### src/rtl/uart_rx_fifo.sv
// uart_rx_fifo: parametrised UART receiver feeding a first-word-fall-through
// receive FIFO with a valid/ready consumer port. Framing, parity and overrun
// errors are reported as one-cycle pulses and as sticky flags.
// Optional parity support is compiled in with the macro UART_RX_PARITY_EN.
module uart_rx_fifo #(
  parameter int CLK_FREQ_HZ = 25_000_000,
  parameter int BAUD        = 115200,
  parameter int DATA_BITS   = 8,
  parameter int FIFO_DEPTH  = 16,
  parameter int PARITY_ODD  = 0
) (
  input  logic                          CLK,
  input  logic                          RST_N,
  input  logic                          RX,
  output logic [DATA_BITS-1:0]          M_DATA,
  output logic                          M_VALID,
  input  logic                          M_READY,
  output logic [$clog2(FIFO_DEPTH):0]   LEVEL,
  output logic                          FRAME_ERR,
  output logic                          PARITY_ERR,
  output logic                          OVERRUN,
  output logic [2:0]                    ERR_STICKY,
  input  logic                          ERR_CLR
);

  localparam int CLKS_PER_BIT = (CLK_FREQ_HZ + BAUD / 2) / BAUD;
  localparam int CW = $clog2(CLKS_PER_BIT);
  localparam int BW = $clog2(DATA_BITS);
  localparam int AW = $clog2(FIFO_DEPTH);

  localparam logic [CW-1:0] HALF_CNT = CW'(CLKS_PER_BIT / 2);
  localparam logic [CW-1:0] FULL_CNT = CW'(CLKS_PER_BIT - 1);
  localparam logic [BW-1:0] LAST_BIT = BW'(DATA_BITS - 1);
`ifdef UART_RX_PARITY_EN
  localparam logic PAR_ODD = (PARITY_ODD != 0);
`endif

  typedef enum logic [2:0] {
    S_IDLE,
    S_START,
    S_DATA,
`ifdef UART_RX_PARITY_EN
    S_PARITY,
`endif
    S_STOP,
    S_BREAK
  } state_t;

  // Synchroniser, edge history and the two older samples for the majority vote
  logic       rx_meta, rx_sync, rx_prev;
  logic [1:0] hist;

  state_t               state;
  logic [CW-1:0]        baud_cnt;
  logic [BW-1:0]        bit_idx;
  logic [DATA_BITS-1:0] shreg;
  logic                 frame_err_reg;
`ifdef UART_RX_PARITY_EN
  logic                 par_bad;
  logic                 parity_err_reg;
`endif

  logic expiry;
  logic maj;
  logic push;

  // FIFO storage and pointers (one extra MSB to tell full from empty)
  logic [DATA_BITS-1:0] mem [FIFO_DEPTH];
  logic [AW:0]          wr_ptr, rd_ptr;
  logic                 empty, full, pop, push_ok;
  logic                 overrun_reg;
  logic [2:0]           sticky_reg;

  // Two-flop synchroniser plus one-cycle history used for edge detect and voting
  always_ff @(posedge CLK or negedge RST_N) begin
    if (!RST_N) begin
      rx_meta <= 1'b1;
      rx_sync <= 1'b1;
      rx_prev <= 1'b1;
      hist    <= 2'b11;
    end else begin
      rx_meta <= RX;
      rx_sync <= rx_meta;
      rx_prev <= rx_sync;
      hist    <= {hist[0], rx_sync};
    end
  end

  // The three samples straddle counter value 1; the decision lands on expiry
  assign expiry = (baud_cnt == '0);
  assign maj    = (hist[1] & hist[0]) | (hist[1] & rx_sync) | (hist[0] & rx_sync);

  // Receive FSM: start qualification, bit sampling, stop/parity checks
  always_ff @(posedge CLK or negedge RST_N) begin
    if (!RST_N) begin
      state          <= S_IDLE;
      baud_cnt       <= '0;
      bit_idx        <= '0;
      shreg          <= '0;
      frame_err_reg  <= 1'b0;
`ifdef UART_RX_PARITY_EN
      par_bad        <= 1'b0;
      parity_err_reg <= 1'b0;
`endif
    end else begin
      frame_err_reg  <= 1'b0;
`ifdef UART_RX_PARITY_EN
      parity_err_reg <= 1'b0;
`endif
      if (state != S_IDLE && state != S_BREAK) begin
        baud_cnt <= expiry ? FULL_CNT : baud_cnt - 1'b1;
      end
      case (state)
        S_IDLE: begin
          if (rx_prev && !rx_sync) begin
            baud_cnt <= HALF_CNT;
            bit_idx  <= '0;
`ifdef UART_RX_PARITY_EN
            par_bad  <= 1'b0;
`endif
            state    <= S_START;
          end
        end
        S_START: begin
          if (expiry) begin
            state <= maj ? S_IDLE : S_DATA;
          end
        end
        S_DATA: begin
          if (expiry) begin
            shreg   <= {maj, shreg[DATA_BITS-1:1]};
            bit_idx <= bit_idx + 1'b1;
            if (bit_idx == LAST_BIT) begin
`ifdef UART_RX_PARITY_EN
              state <= S_PARITY;
`else
              state <= S_STOP;
`endif
            end
          end
        end
`ifdef UART_RX_PARITY_EN
        S_PARITY: begin
          if (expiry) begin
            par_bad <= (maj != ((^shreg) ^ PAR_ODD));
            state   <= S_STOP;
          end
        end
`endif
        S_STOP: begin
          if (expiry) begin
            if (maj) begin
`ifdef UART_RX_PARITY_EN
              parity_err_reg <= par_bad;
`endif
              state <= S_IDLE;
            end else begin
              frame_err_reg <= 1'b1;
              state         <= S_BREAK;
            end
          end
        end
        S_BREAK: begin
          if (rx_sync) begin
            state <= S_IDLE;
          end
        end
        default: state <= S_IDLE;
      endcase
    end
  end

  // A good word is offered to the FIFO in the stop-bit decision cycle
  always_comb begin
    push = 1'b0;
    if (state == S_STOP && expiry && maj) begin
`ifdef UART_RX_PARITY_EN
      push = !par_bad;
`else
      push = 1'b1;
`endif
    end
  end

  assign empty   = (wr_ptr == rd_ptr);
  assign full    = (wr_ptr[AW] != rd_ptr[AW]) && (wr_ptr[AW-1:0] == rd_ptr[AW-1:0]);
  assign pop     = !empty && M_READY;
  assign push_ok = push && (!full || pop);

  // FIFO storage write; no reset needed since empty entries are never shown
  always_ff @(posedge CLK) begin
    if (push_ok) begin
      mem[wr_ptr[AW-1:0]] <= shreg;
    end
  end

  // FIFO pointers and the overrun pulse for words dropped on a full FIFO
  always_ff @(posedge CLK or negedge RST_N) begin
    if (!RST_N) begin
      wr_ptr      <= '0;
      rd_ptr      <= '0;
      overrun_reg <= 1'b0;
    end else begin
      overrun_reg <= push && !push_ok;
      if (push_ok) begin
        wr_ptr <= wr_ptr + 1'b1;
      end
      if (pop) begin
        rd_ptr <= rd_ptr + 1'b1;
      end
    end
  end

  // Sticky error flags; a pulse in the clearing cycle keeps its bit set
  always_ff @(posedge CLK or negedge RST_N) begin
    if (!RST_N) begin
      sticky_reg <= '0;
    end else begin
      sticky_reg <= (ERR_CLR ? 3'b000 : sticky_reg) | {OVERRUN, PARITY_ERR, FRAME_ERR};
    end
  end

  assign M_VALID    = !empty;
  assign M_DATA     = empty ? '0 : mem[rd_ptr[AW-1:0]];
  assign LEVEL      = wr_ptr - rd_ptr;
  assign FRAME_ERR  = frame_err_reg;
  assign OVERRUN    = overrun_reg;
  assign ERR_STICKY = sticky_reg;
`ifdef UART_RX_PARITY_EN
  assign PARITY_ERR = parity_err_reg;
`else
  assign PARITY_ERR = 1'b0;
`endif

endmodule

### config.mk
export PLATFORM = ihp-sg13g2
export DESIGN_NAME = uart_rx_fifo
export DESIGN_NICKNAME = d
export VERILOG_FILES = /design/src/rtl/uart_rx_fifo.sv
export SDC_FILE = /design/constraint.sdc
export NUM_CORES = 1
export LEC_CHECK = 0
export ABC_AREA = 1
export BUFFER_PORTS_ARGS = -buffer_cell sg13g2_buf_4
export CORE_UTILIZATION = 45
export CTS_CLUSTER_DIAMETER = 100
export CTS_CLUSTER_SIZE = 7
export DETAILED_ROUTE_END_ITERATION = 16
export PLACE_DENSITY = 0.72
export SKIP_CTS_REPAIR_TIMING = 1
export SLEW_MARGIN = 10
export SYNTH_ARGS = -nofsm -noshare
export SYNTH_HDL_FRONTEND = slang
export SYNTH_SLANG_ARGS = --single-unit
### constraint.sdc
create_clock -name CLK -period 2.3 [get_ports CLK]
set_input_delay 0.345 -clock CLK [delete_from_list [all_inputs] [get_ports CLK]]
set_output_delay 0.345 -clock CLK [all_outputs]
set_load 0.02 [all_outputs]
==> impl_metrics.csv, run 1 <==
group,metric,value,unit
status,run_status,"finished with violations",
status,violations,"max-fanout violations",
grt,overflow,0,
power_and_ir_drop,power_density,487,nW/um^2
synth,synth.lib_cells_used.distinct,28,
sta,timing.slew.headroom,79.4,%
clock_network,cts.htree.levels,5,
synth,synth.ff_latch_count,168,
placed_design,place.port_buffers,22,
setup_path,cp_data_arrival_time,1.85,ns
routing,drt-pass1-iter-count,5,
clock_network,tritoncts,"built",
final_layout,layout.nets,1292,
sta,timing.fmax,0.457,GHz
routing,drt_iter0_drc,466,
grt,grt_first_pass_wirelength,50900,um
synth,synth_area,16100,sq um
grt,antenna_found_initial,0,
placed_design,numPlacedInstances,1236,
hold_path,holdCritPathClass,"input port to flip-flop",
final_layout,stdcell_area,18600,sq um
die,tap_count,0,
grt,number_of_global_route_vias_before_repair,7652,
sta,slew_viol_final,0,
synth,synth.top_cells.by_area,"sg13g2_dfrbpq_1, sg13g2_nand2_1, sg13g2_nand3_1",
synth,avgSynthCellArea,14.9,sq um
synth,synth_cells,1079,
die,design.die.area,50200,sq um
clock_network,clk-insertion-delay-late,0.38,ns
routing,route.vias.total,7749,
routing,vias_per_cell,5.99,
clock_network,cts_buffer_depth,3,
synth,post-synth-top-count-cell,"sg13g2_nand2_1",
synth,yosysWarningCount,1,
placed_design,gp_congestion,0.448,
sta,final-hold-violation-count,0,
routing,drt-wirelength-per-cell,24.8,um
sta,worst_clock_skew,0.0122,ns
sta,final.hold.worst_slack,0.0930,ns
final_layout,multiInputGateArea,6420,sq um
setup_path,critPathKind,"flip-flop to output pin",
synth,main_flop_type_after_synthesis,"sg13g2_dfrbpq_1",
clock_network,cts_sinks,168,
routing,finalWirelength,32000,um
synth,synth_commonest_cells,"sg13g2_nand2_1, sg13g2_nand3_1, sg13g2_dfrbpq_1",
final_layout,area_growth_syn_to_layout,15.5,%
sta,fin_crit_sh,95.2,%
synth,synth-seq-area-share,51.2,%
die,core_region_area,34900,sq um
placed_design,placed_cell_area,17000,sq um
setup_path,max_fo_critical_path,8,
sta,timing.setup.tns,0,ns
setup_path,worst_setup_path_end_kind,"output pin",
die,io_pins,25,
clock_network,cts-buffers-inserted,49,
placed_design,dp_hpwl,24300,um
clock_network,cts_root_buf,"sg13g2_buf_8",
final_layout,layout.filler_cells,1989,
sta,fanout_violations,1,
sta,worst_pin_slew,0.517,ns
grt,grt.total_usage,8.55,%
sta,setup_repair_after_global_routing_missed_its_margin,"false",
power_and_ir_drop,vdd_drop_max,14.7,mV
sta,final_worst_path_period_need,2.19,ns
synth,synth_area_leader_cell,"sg13g2_dfrbpq_1",
job,max_cap_viol_count,0,
final_layout,ff_latch_area,8230,sq um
grt,grt_start_max_net_pins,17,
setup_path,worst_setup_path_start_kind,"flip-flop",
final_layout,diode_insertion_count_for_antenna_repair,0,
setup_path,worstPathRequired,1.96,ns
clock_network,cts.reportedPaths.clkPinSlew,0.03,ns
power_and_ir_drop,power_leakage,1110,nW
routing,drt_drc_violations_left,0,
routing,postRouteAntennaNets,0,
die,initial_core_utilization,46.0,%
final_layout,fraction_of_final_layout_cells_with_drive_strength_greater_than_1,7.66,%
die,die_height,224,um
die,floorplan.die.width,224,um
synth,post-synth-top-area-fraction,51.2,%
die,placementRows,49,
final_layout,final-instance-count-excl-fill,1293,
sta,setup_viol_count_final,0,
## area by class of cell
class                           count  share of cell area (%)
Multi-Input combinational cell    751                    34.6
Clock inverter                      8                   0.235
Sequential cell                   168                    44.3
Timing Repair Buffer              121                    5.65
Clock buffer                       49                    8.10
Tie cell                          130                    5.08
Inverter                           66                    2.00
## worst max-delay path, stage by stage (launching register included)
cell and delay (ns):
sg13g2_dfrbpq_1 0.29, sg13g2_buf_1 0.22, sg13g2_buf_1 0.18, sg13g2_buf_1 0.21, sg13g2_o21ai_1 0.12, sg13g2_nand3_1 0.06
sg13g2_a21oi_1 0.11, sg13g2_nor3_1 0.15, sg13g2_buf_4 0.15
## sequential cells by signal, indices dropped and copies added (netlist names)
name and cells:
OVERRUN 1, state 3, baud_cnt 8, ERR_STICKY 2
rx_meta 1, bit_idx 3, FRAME_ERR 1, mem 128
rd_ptr 5, hist 2, shreg 8, wr_ptr 5
rx_sync 1
## cells by family after synthesis
group | Yosys count | synth area share, %
compound gates | 108 | 6.27
xor+xnor | 18 | 1.62
buf+inv | 158 | 8.80
flops | 168 | 51.2
other cells | 2 | 0.0903
simple gates | 625 | 32.0
## metal layers
| layer | wire length (um) | up-vias | GRT usage, % |
|---|---|---|---|
| Metal1 | - | 3927 | - |
| Metal2 | 16300 | 3558 | 21.7 |
| Metal3 | 13800 | 262 | 13.2 |
| Metal4 | 1950 | 2 | 0.286 |
| Metal5 | 2 | - | 0 |
## cell usage in the layout, fill, tap and decap left out, types with 26 or more instances in the layout
| cell type | netlist | final |
|---|---|---|
| sg13g2_tiehi | 1 | 128 |
| sg13g2_inv_1 | 65 | 73 |
| sg13g2_nand3_1 | 188 | 188 |
| sg13g2_a21oi_1 | 56 | 56 |
| sg13g2_nor2_1 | 27 | 26 |
| sg13g2_dfrbpq_1 | 168 | 168 |
| sg13g2_buf_1 | 38 | 93 |
| sg13g2_nand2b_1 | 42 | 42 |
| sg13g2_nand2_1 | 314 | 314 |
| sg13g2_buf_8 | 18 | 33 |
| sg13g2_o21ai_1 | 40 | 40 |
## stage by stage
stage	power, mW	setup WS, ns	utilization, %
after floorplan	5.38	0.905	-
after global placement	5.98	0.533	48.7
after detailed placement	6.00	0.543	48.7
after CTS	9.03	0.131	53.1
after global routing	9.38	0.00272	53.1
final	9.04	0.110	53.1
## path summary, 6_finish.rpt
check | to | start | depth (start not counted) | slack (ns)
min in group asynchronous | state[2] | RST_N | 1 | 0.17
worst max register to register | mem[11][2] | state[2] | 8 | 0.60
max in group asynchronous | rd_ptr[3] | RST_N | 3 | 1.64
worst max-delay path | M_DATA[6] | rd_ptr[0] | 8 | 0.11
worst min register to register | rx_sync | rx_meta | 0 | 0.19
worst min-delay path | rx_meta | RX | 2 | 0.09
## report_power, final
| part | switching [mW] | internal (mW) |
|---|---|---|
| sequential | 0.0915 | 4.10 |
| clock | 0.965 | 2.07 |
| combinational | 1.15 | 0.658 |
(Power assumes the default switching activity.)
==> run 2, diff against run 1 <==
--- a/config.mk
+++ b/config.mk
@@ -8,4 +8,5 @@
 export ABC_AREA = 1
 export BUFFER_PORTS_ARGS = -buffer_cell sg13g2_buf_4
+export CORE_MARGIN = 30
 export CORE_UTILIZATION = 45
 export CTS_CLUSTER_DIAMETER = 100
==> constraint.sdc (replaced) <==
create_clock -name CLK -period 2.8 [get_ports CLK]
set_input_delay 0.28 -clock CLK [delete_from_list [all_inputs] [get_ports CLK]]
set_output_delay 0.28 -clock CLK [all_outputs]
set_load 0.02 [all_outputs]
==> impl_metrics.csv, run 2 (same netlist as run 1, synthesis figures left out) <==
group,metric,value,unit
placed_design,gp_congestion,0.463,
routing,drt_drc_violations_left,0,
setup_path,max_fo_critical_path,8,
routing,postRouteAntennaNets,0,
final_layout,number_of_flip_flops_in_the_largest_register,128,
grt,grt.total_usage,7.12,%
sta,worst_clock_skew,0.00872,ns
power_and_ir_drop,vdd_drop_max,17.1,mV
placed_design,dp_hpwl,24900,um
status,violations,"max-fanout violations",
routing,metal3_wirelength,14300,um
clock_network,cts-buffers-inserted,49,
setup_path,cp_data_arrival_time,2.12,ns
die,floorplan.die.width,249,um
final_layout,layout.nets,1286,
sta,final-hold-violation-count,0,
sta,timing.setup.tns,0,ns
die,io_pins,25,
final_layout,multiInputGateArea,6420,sq um
sta,fin_crit_sh,85.7,%
final_layout,ff_latch_area,8230,sq um
clock_network,cts_sinks,168,
routing,route.layer.metal2.wl,16900,um
placed_design,pre_cts_ws,0.797,ns
routing,drt_iter0_drc,577,
clock_network,cts_buffer_depth,3,
clock_network,cts_root_buf,"sg13g2_buf_8",
sta,fanout_violations,1,
status,run_status,"finished with violations",
routing,route.vias.total,7638,
grt,antenna_found_initial,0,
setup_path,worst_setup_path_end_kind,"output pin",
routing,finalWirelength,32900,um
sta,final_worst_path_period_need,2.40,ns
grt,number_of_global_route_vias_before_repair,7524,
die,placementRows,49,
final_layout,mostFrequentLayoutCell,"sg13g2_nand2_1",
setup_path,timing.critical_path.buf_inv,4,
final_layout,layout.filler_cells,1989,
setup_path,cp_slowest_stage_delay,0.32,ns
clock_network,tritoncts,"built",
final_layout,fraction_of_final_layout_cells_with_drive_strength_greater_than_1,7.23,%
clock_network,clk-insertion-delay-late,0.37,ns
clock_network,cts.reportedPaths.clkPinSlew,0.03,ns
routing,vias_per_cell,5.93,
hold_path,holdCritPathClass,"input port to async pin",
routing,drt-pass1-iter-count,5,
power_and_ir_drop,power_leakage,1120,nW
die,design.die.area,62000,sq um
grt,overflow,0,
sta,worst_pin_slew,0.641,ns
setup_path,worst_setup_path_start_kind,"flip-flop",
setup_path,critPathKind,"flip-flop to output pin",
sta,setup_repair_after_global_routing_missed_its_margin,"false",
die,initial_core_utilization,46.0,%
placed_design,place.port_buffers,22,
die,tap_count,0,
clock_network,cts.htree.levels,5,
sta,timing.fmax,0.417,GHz
sta,setup_viol_count_final,0,
die,die_height,249,um
final_layout,area_growth_syn_to_layout,15.2,%
sta,post_layout_worst_setup_margin,0.402,ns
setup_path,worstPathRequired,2.52,ns
setup_path,timing.critical_path.cells,"inv_1 -> nor2_1 -> buf_1 -> buf_1 -> a22oi_1 -> nand3_1 -> nand3_1 -> a21oi_1 -> buf_4",
final_layout,diode_insertion_count_for_antenna_repair,0,
sta,timing.slew.headroom,74.4,%
die,core_region_area,34900,sq um
routing,drt-wirelength-per-cell,25.6,um
power_and_ir_drop,power_density,401,nW/um^2
grt,grt_start_max_net_pins,17,
setup_path,crit_family,"buffers and inverters",
setup_path,cpMaxStageDelayCell,"sg13g2_nor2_1",
final_layout,commonest_non_fill_non_tap_cells_in_the_layout,"sg13g2_nand2_1, sg13g2_nand3_1, sg13g2_dfrbpq_1",
sta,slew_viol_final,0,
final_layout,finalCoreUtilization,53.0,%
job,max_cap_viol_count,0,
routing,metal4_wirelength,1650,um
grt,grt_first_pass_wirelength,51100,um
## run 2: changes by cell type in the layout (fill, tap and decap cells not counted)
cell	delta
sg13g2_buf_2	-5
sg13g2_buf_1	-2
sg13g2_dlygate4sd3_1	+1
sg13g2_nor2_1	+1
sg13g2_nor2_2	-1
## run 2: path summary, 6_finish.rpt
kind / from / cells past startpoint / end / slack [ns]
worst min register to register: rx_meta / 0 / rx_sync / 0.19
max in group asynchronous: RST_N / 3 / baud_cnt[4] / 2.22
worst max register to register: rd_ptr[1] / 10 / mem[3][5] / 0.77
worst min-delay path: RST_N / 1 / state[2] / 0.10
min in group CLK: M_READY / 3 / rd_ptr[3] / 0.13
worst max-delay path: rd_ptr[1] / 9 / M_DATA[1] / 0.40
## run 2: power breakdown
group	switching [mW]	internal, mW
Clock	0.804	1.70
Sequential	0.0630	3.37
Combinational	0.965	0.533
## run 2: cell type report
type / instances / share of cell area, %
Tie cell: 130 / 5.09
Clock inverter: 8 / 0.235
Clock buffer: 49 / 8.12
Sequential cell: 168 / 44.4
Timing Repair Buffer: 115 / 5.43
Inverter: 66 / 2.01
Multi-Input combinational cell: 751 / 34.7
## run 2: worst reg2reg max path: stages, from the launching register on
cell	delay (ns)
sg13g2_dfrbpq_1	0.25
sg13g2_buf_1	0.22
sg13g2_xnor2_1	0.18
sg13g2_nand2_2	0.06
sg13g2_nor2_1	0.06
sg13g2_nand2_2	0.05
sg13g2_buf_1	0.15
sg13g2_buf_1	0.18
sg13g2_nand4_1	0.54
sg13g2_nand2_1	0.13
sg13g2_nand2_1	0.07
## run 2: layer usage
metal	track usage, %	vias to the layer above	share of wire [%]
Metal4	0.0907	0	5.0
Metal5	0	-	0
Metal2	18.1	3472	51
Metal3	11.1	249	44
Metal1	-	3917	-
## run 2: through the flow
stage / cells / cell area [sq um] / hold slack (ns) / power [mW]
4_1_cts: 1286 / 18500 / -0.000232 / 7.45
6_report: 1287 / 18500 / 0.105 / 7.44
2_1_floorplan: 1207 / 17000 / 0.184 / 4.42
5_1_grt: 1287 / 18500 / 0.0783 / 7.74
3_5_place_dp: 1229 / 17000 / 0.187 / 4.94
3_3_place_gp: 1229 / 17000 / 0.186 / 4.92
==> run 3, diff against run 2 <==
REMOVE_ABC_BUFFERS = 1   (was default)
==> impl_metrics.csv, run 3 (same netlist as run 1, synthesis figures left out) <==
group,metric,value,unit
setup_path,worstPathRequired,2.52,ns
sta,post_layout_worst_setup_margin,0.512,ns
grt,overflow,0,
clock_network,cts_buffer_depth,3,
setup_path,cpMaxStageDelayCell,"sg13g2_nor2_1",
die,core_region_area,34900,sq um
die,floorplan.die.width,249,um
placed_design,place.port_buffers,22,
setup_path,timing.critical_path.buf_inv,4,
die,placementRows,49,
die,design.die.area,62000,sq um
final_layout,number_of_flip_flops_in_the_largest_register,128,
setup_path,worst_setup_path_end_kind,"output pin",
final_layout,mostFrequentLayoutCell,"sg13g2_nand2_1",
status,violations,"max-fanout violations",
routing,metal3_wirelength,15200,um
setup_path,cp_data_arrival_time,2.01,ns
setup_path,timing.critical_path.cells,"buf_1 -> nor2_1 -> buf_1 -> buf_1 -> a22oi_1 -> nand3_1 -> nand3_1 -> a21oi_1 -> buf_4",
die,tap_count,0,
routing,route.layer.metal2.wl,16400,um
grt,grt_start_max_net_pins,17,
job,max_cap_viol_count,0,
final_layout,commonest_non_fill_non_tap_cells_in_the_layout,"sg13g2_nand2_1, sg13g2_nand3_1, sg13g2_dfrbpq_1",
power_and_ir_drop,power_leakage,1110,nW
sta,timing.slew.headroom,78.5,%
die,io_pins,25,
clock_network,cts_sinks,168,
setup_path,max_fo_critical_path,8,
setup_path,critPathKind,"flip-flop to output pin",
sta,timing.setup.tns,0,ns
placed_design,pre_cts_ws,0.953,ns
grt,grt.total_usage,7.29,%
setup_path,cp_slowest_stage_delay,0.25,ns
die,initial_core_utilization,46.0,%
clock_network,tritoncts,"built",
grt,grt_util_metal2,17.6,%
sta,fin_crit_sh,81.7,%
routing,route.vias.total,7617,
sta,slew_viol_final,0,
routing,finalWirelength,33200,um
sta,fanout_violations,1,
routing,drt_iter0_drc,565,
grt,grt_first_pass_wirelength,52200,um
grt,antenna_found_initial,0,
setup_path,path_common_cell,"sg13g2_buf_1",
placed_design,dp_hpwl,25300,um
clock_network,clk-insertion-delay-late,0.38,ns
final_layout,fraction_of_final_layout_cells_with_drive_strength_greater_than_1,7.23,%
clock_network,cts_root_buf,"sg13g2_buf_8",
sta,setup_viol_count_final,0,
sta,final_worst_path_period_need,2.29,ns
setup_path,crit_family,"buffers and inverters",
clock_network,cts-buffers-inserted,49,
grt,grt_use_metal3,11.9,%
placed_design,gp_congestion,0.478,
power_and_ir_drop,finalPower,7.43,mW
routing,postRouteAntennaNets,0,
status,run_status,"finished with violations",
sta,setup_repair_after_global_routing_missed_its_margin,"false",
grt,number_of_global_route_vias_before_repair,7696,
grt,global_route.usage.metal4,0.181,%
routing,vias_per_cell,5.92,
sta,final-hold-violation-count,0,
power_and_ir_drop,vdd_drop_max,7.50,mV
sta,worst_pin_slew,0.539,ns
sta,timing.fmax,0.437,GHz
hold_path,holdCritPathClass,"input port to async pin",
final_layout,area_growth_syn_to_layout,15.1,%
routing,drt-pass1-iter-count,4,
die,die_height,249,um
final_layout,layout.nets,1285,
clock_network,cts.reportedPaths.clkPinSlew,0.03,ns
clock_network,cts.htree.levels,5,
routing,drt_drc_violations_left,0,
setup_path,worst_setup_path_start_kind,"flip-flop",
routing,metal4_wirelength,1620,um
final_layout,diode_insertion_count_for_antenna_repair,0,
grt,busiest_layer,"Metal2",
power_and_ir_drop,power_density,401,nW/um^2
sta,worst_clock_skew,0.00675,ns
routing,drt-wirelength-per-cell,25.9,um
-- run 3: power by group --
part,total (mW),switching [mW],internal (mW)
clock,2.49,0.786,1.70
sequential,3.42,0.0536,3.37
combinational,1.52,0.980,0.536
-- run 3: layer usage --
| metal | share of wire, % | vias up |
|---|---|---|
| Metal2 | 49 | 3480 |
| Metal5 | 0 | - |
| Metal1 | - | 3914 |
| Metal4 | 4.9 | 0 |
| Metal3 | 46 | 223 |
-- run 3: final cells by class --
| type | count | area, sq um |
|---|---|---|
| Timing Repair Buffer | 114 | 998 |
| Clock inverter | 8 | 43.5 |
| Tie cell | 130 | 943 |
| Clock buffer | 49 | 1500 |
| Multi-Input combinational cell | 751 | 6420 |
| Fill cell | 2007 | 16400 |
| Sequential cell | 168 | 8230 |
| Inverter | 66 | 372 |
-- run 3: worst register-to-register path, stage by stage (launching register included) --
cell and delay, ns:
sg13g2_dfrbpq_1 0.22, sg13g2_inv_8 0.04, sg13g2_nand3_1 0.17, sg13g2_nand2b_1 0.14
sg13g2_nor2_2 0.21, sg13g2_buf_1 0.23, sg13g2_nand4_1 0.49, sg13g2_nand2_1 0.11
sg13g2_nand2_1 0.08
-- run 3: stage by stage --
stage / std cells / instance area [sq um] / util, % / hold WS (ns)
final: 1286 / 18500 / 53.0 / 0.126
after detailed placement: 1228 / 16900 / 48.5 / 0.184
after CTS: 1285 / 18500 / 52.9 / 0.00125
after floorplan: 1115 / 16000 / - / 0.184
after global routing: 1286 / 18500 / 53.0 / 0.0943
after global placement: 1228 / 16900 / 48.5 / 0.184
-- run 3: worst paths after layout --
check / startpoint / endpoint / slack [ns] / cells after the start
min reg2reg: rx_meta / rx_sync / 0.19 / 0
min in group CLK: M_READY / rd_ptr[3] / 0.13 / 3
max: rd_ptr[0] / M_DATA[2] / 0.51 / 9
max in group asynchronous: RST_N / ERR_STICKY[0] / 2.14 / 3
min: RST_N / bit_idx[1] / 0.13 / 1
max reg2reg: state[2] / mem[3][3] / 1.00 / 8
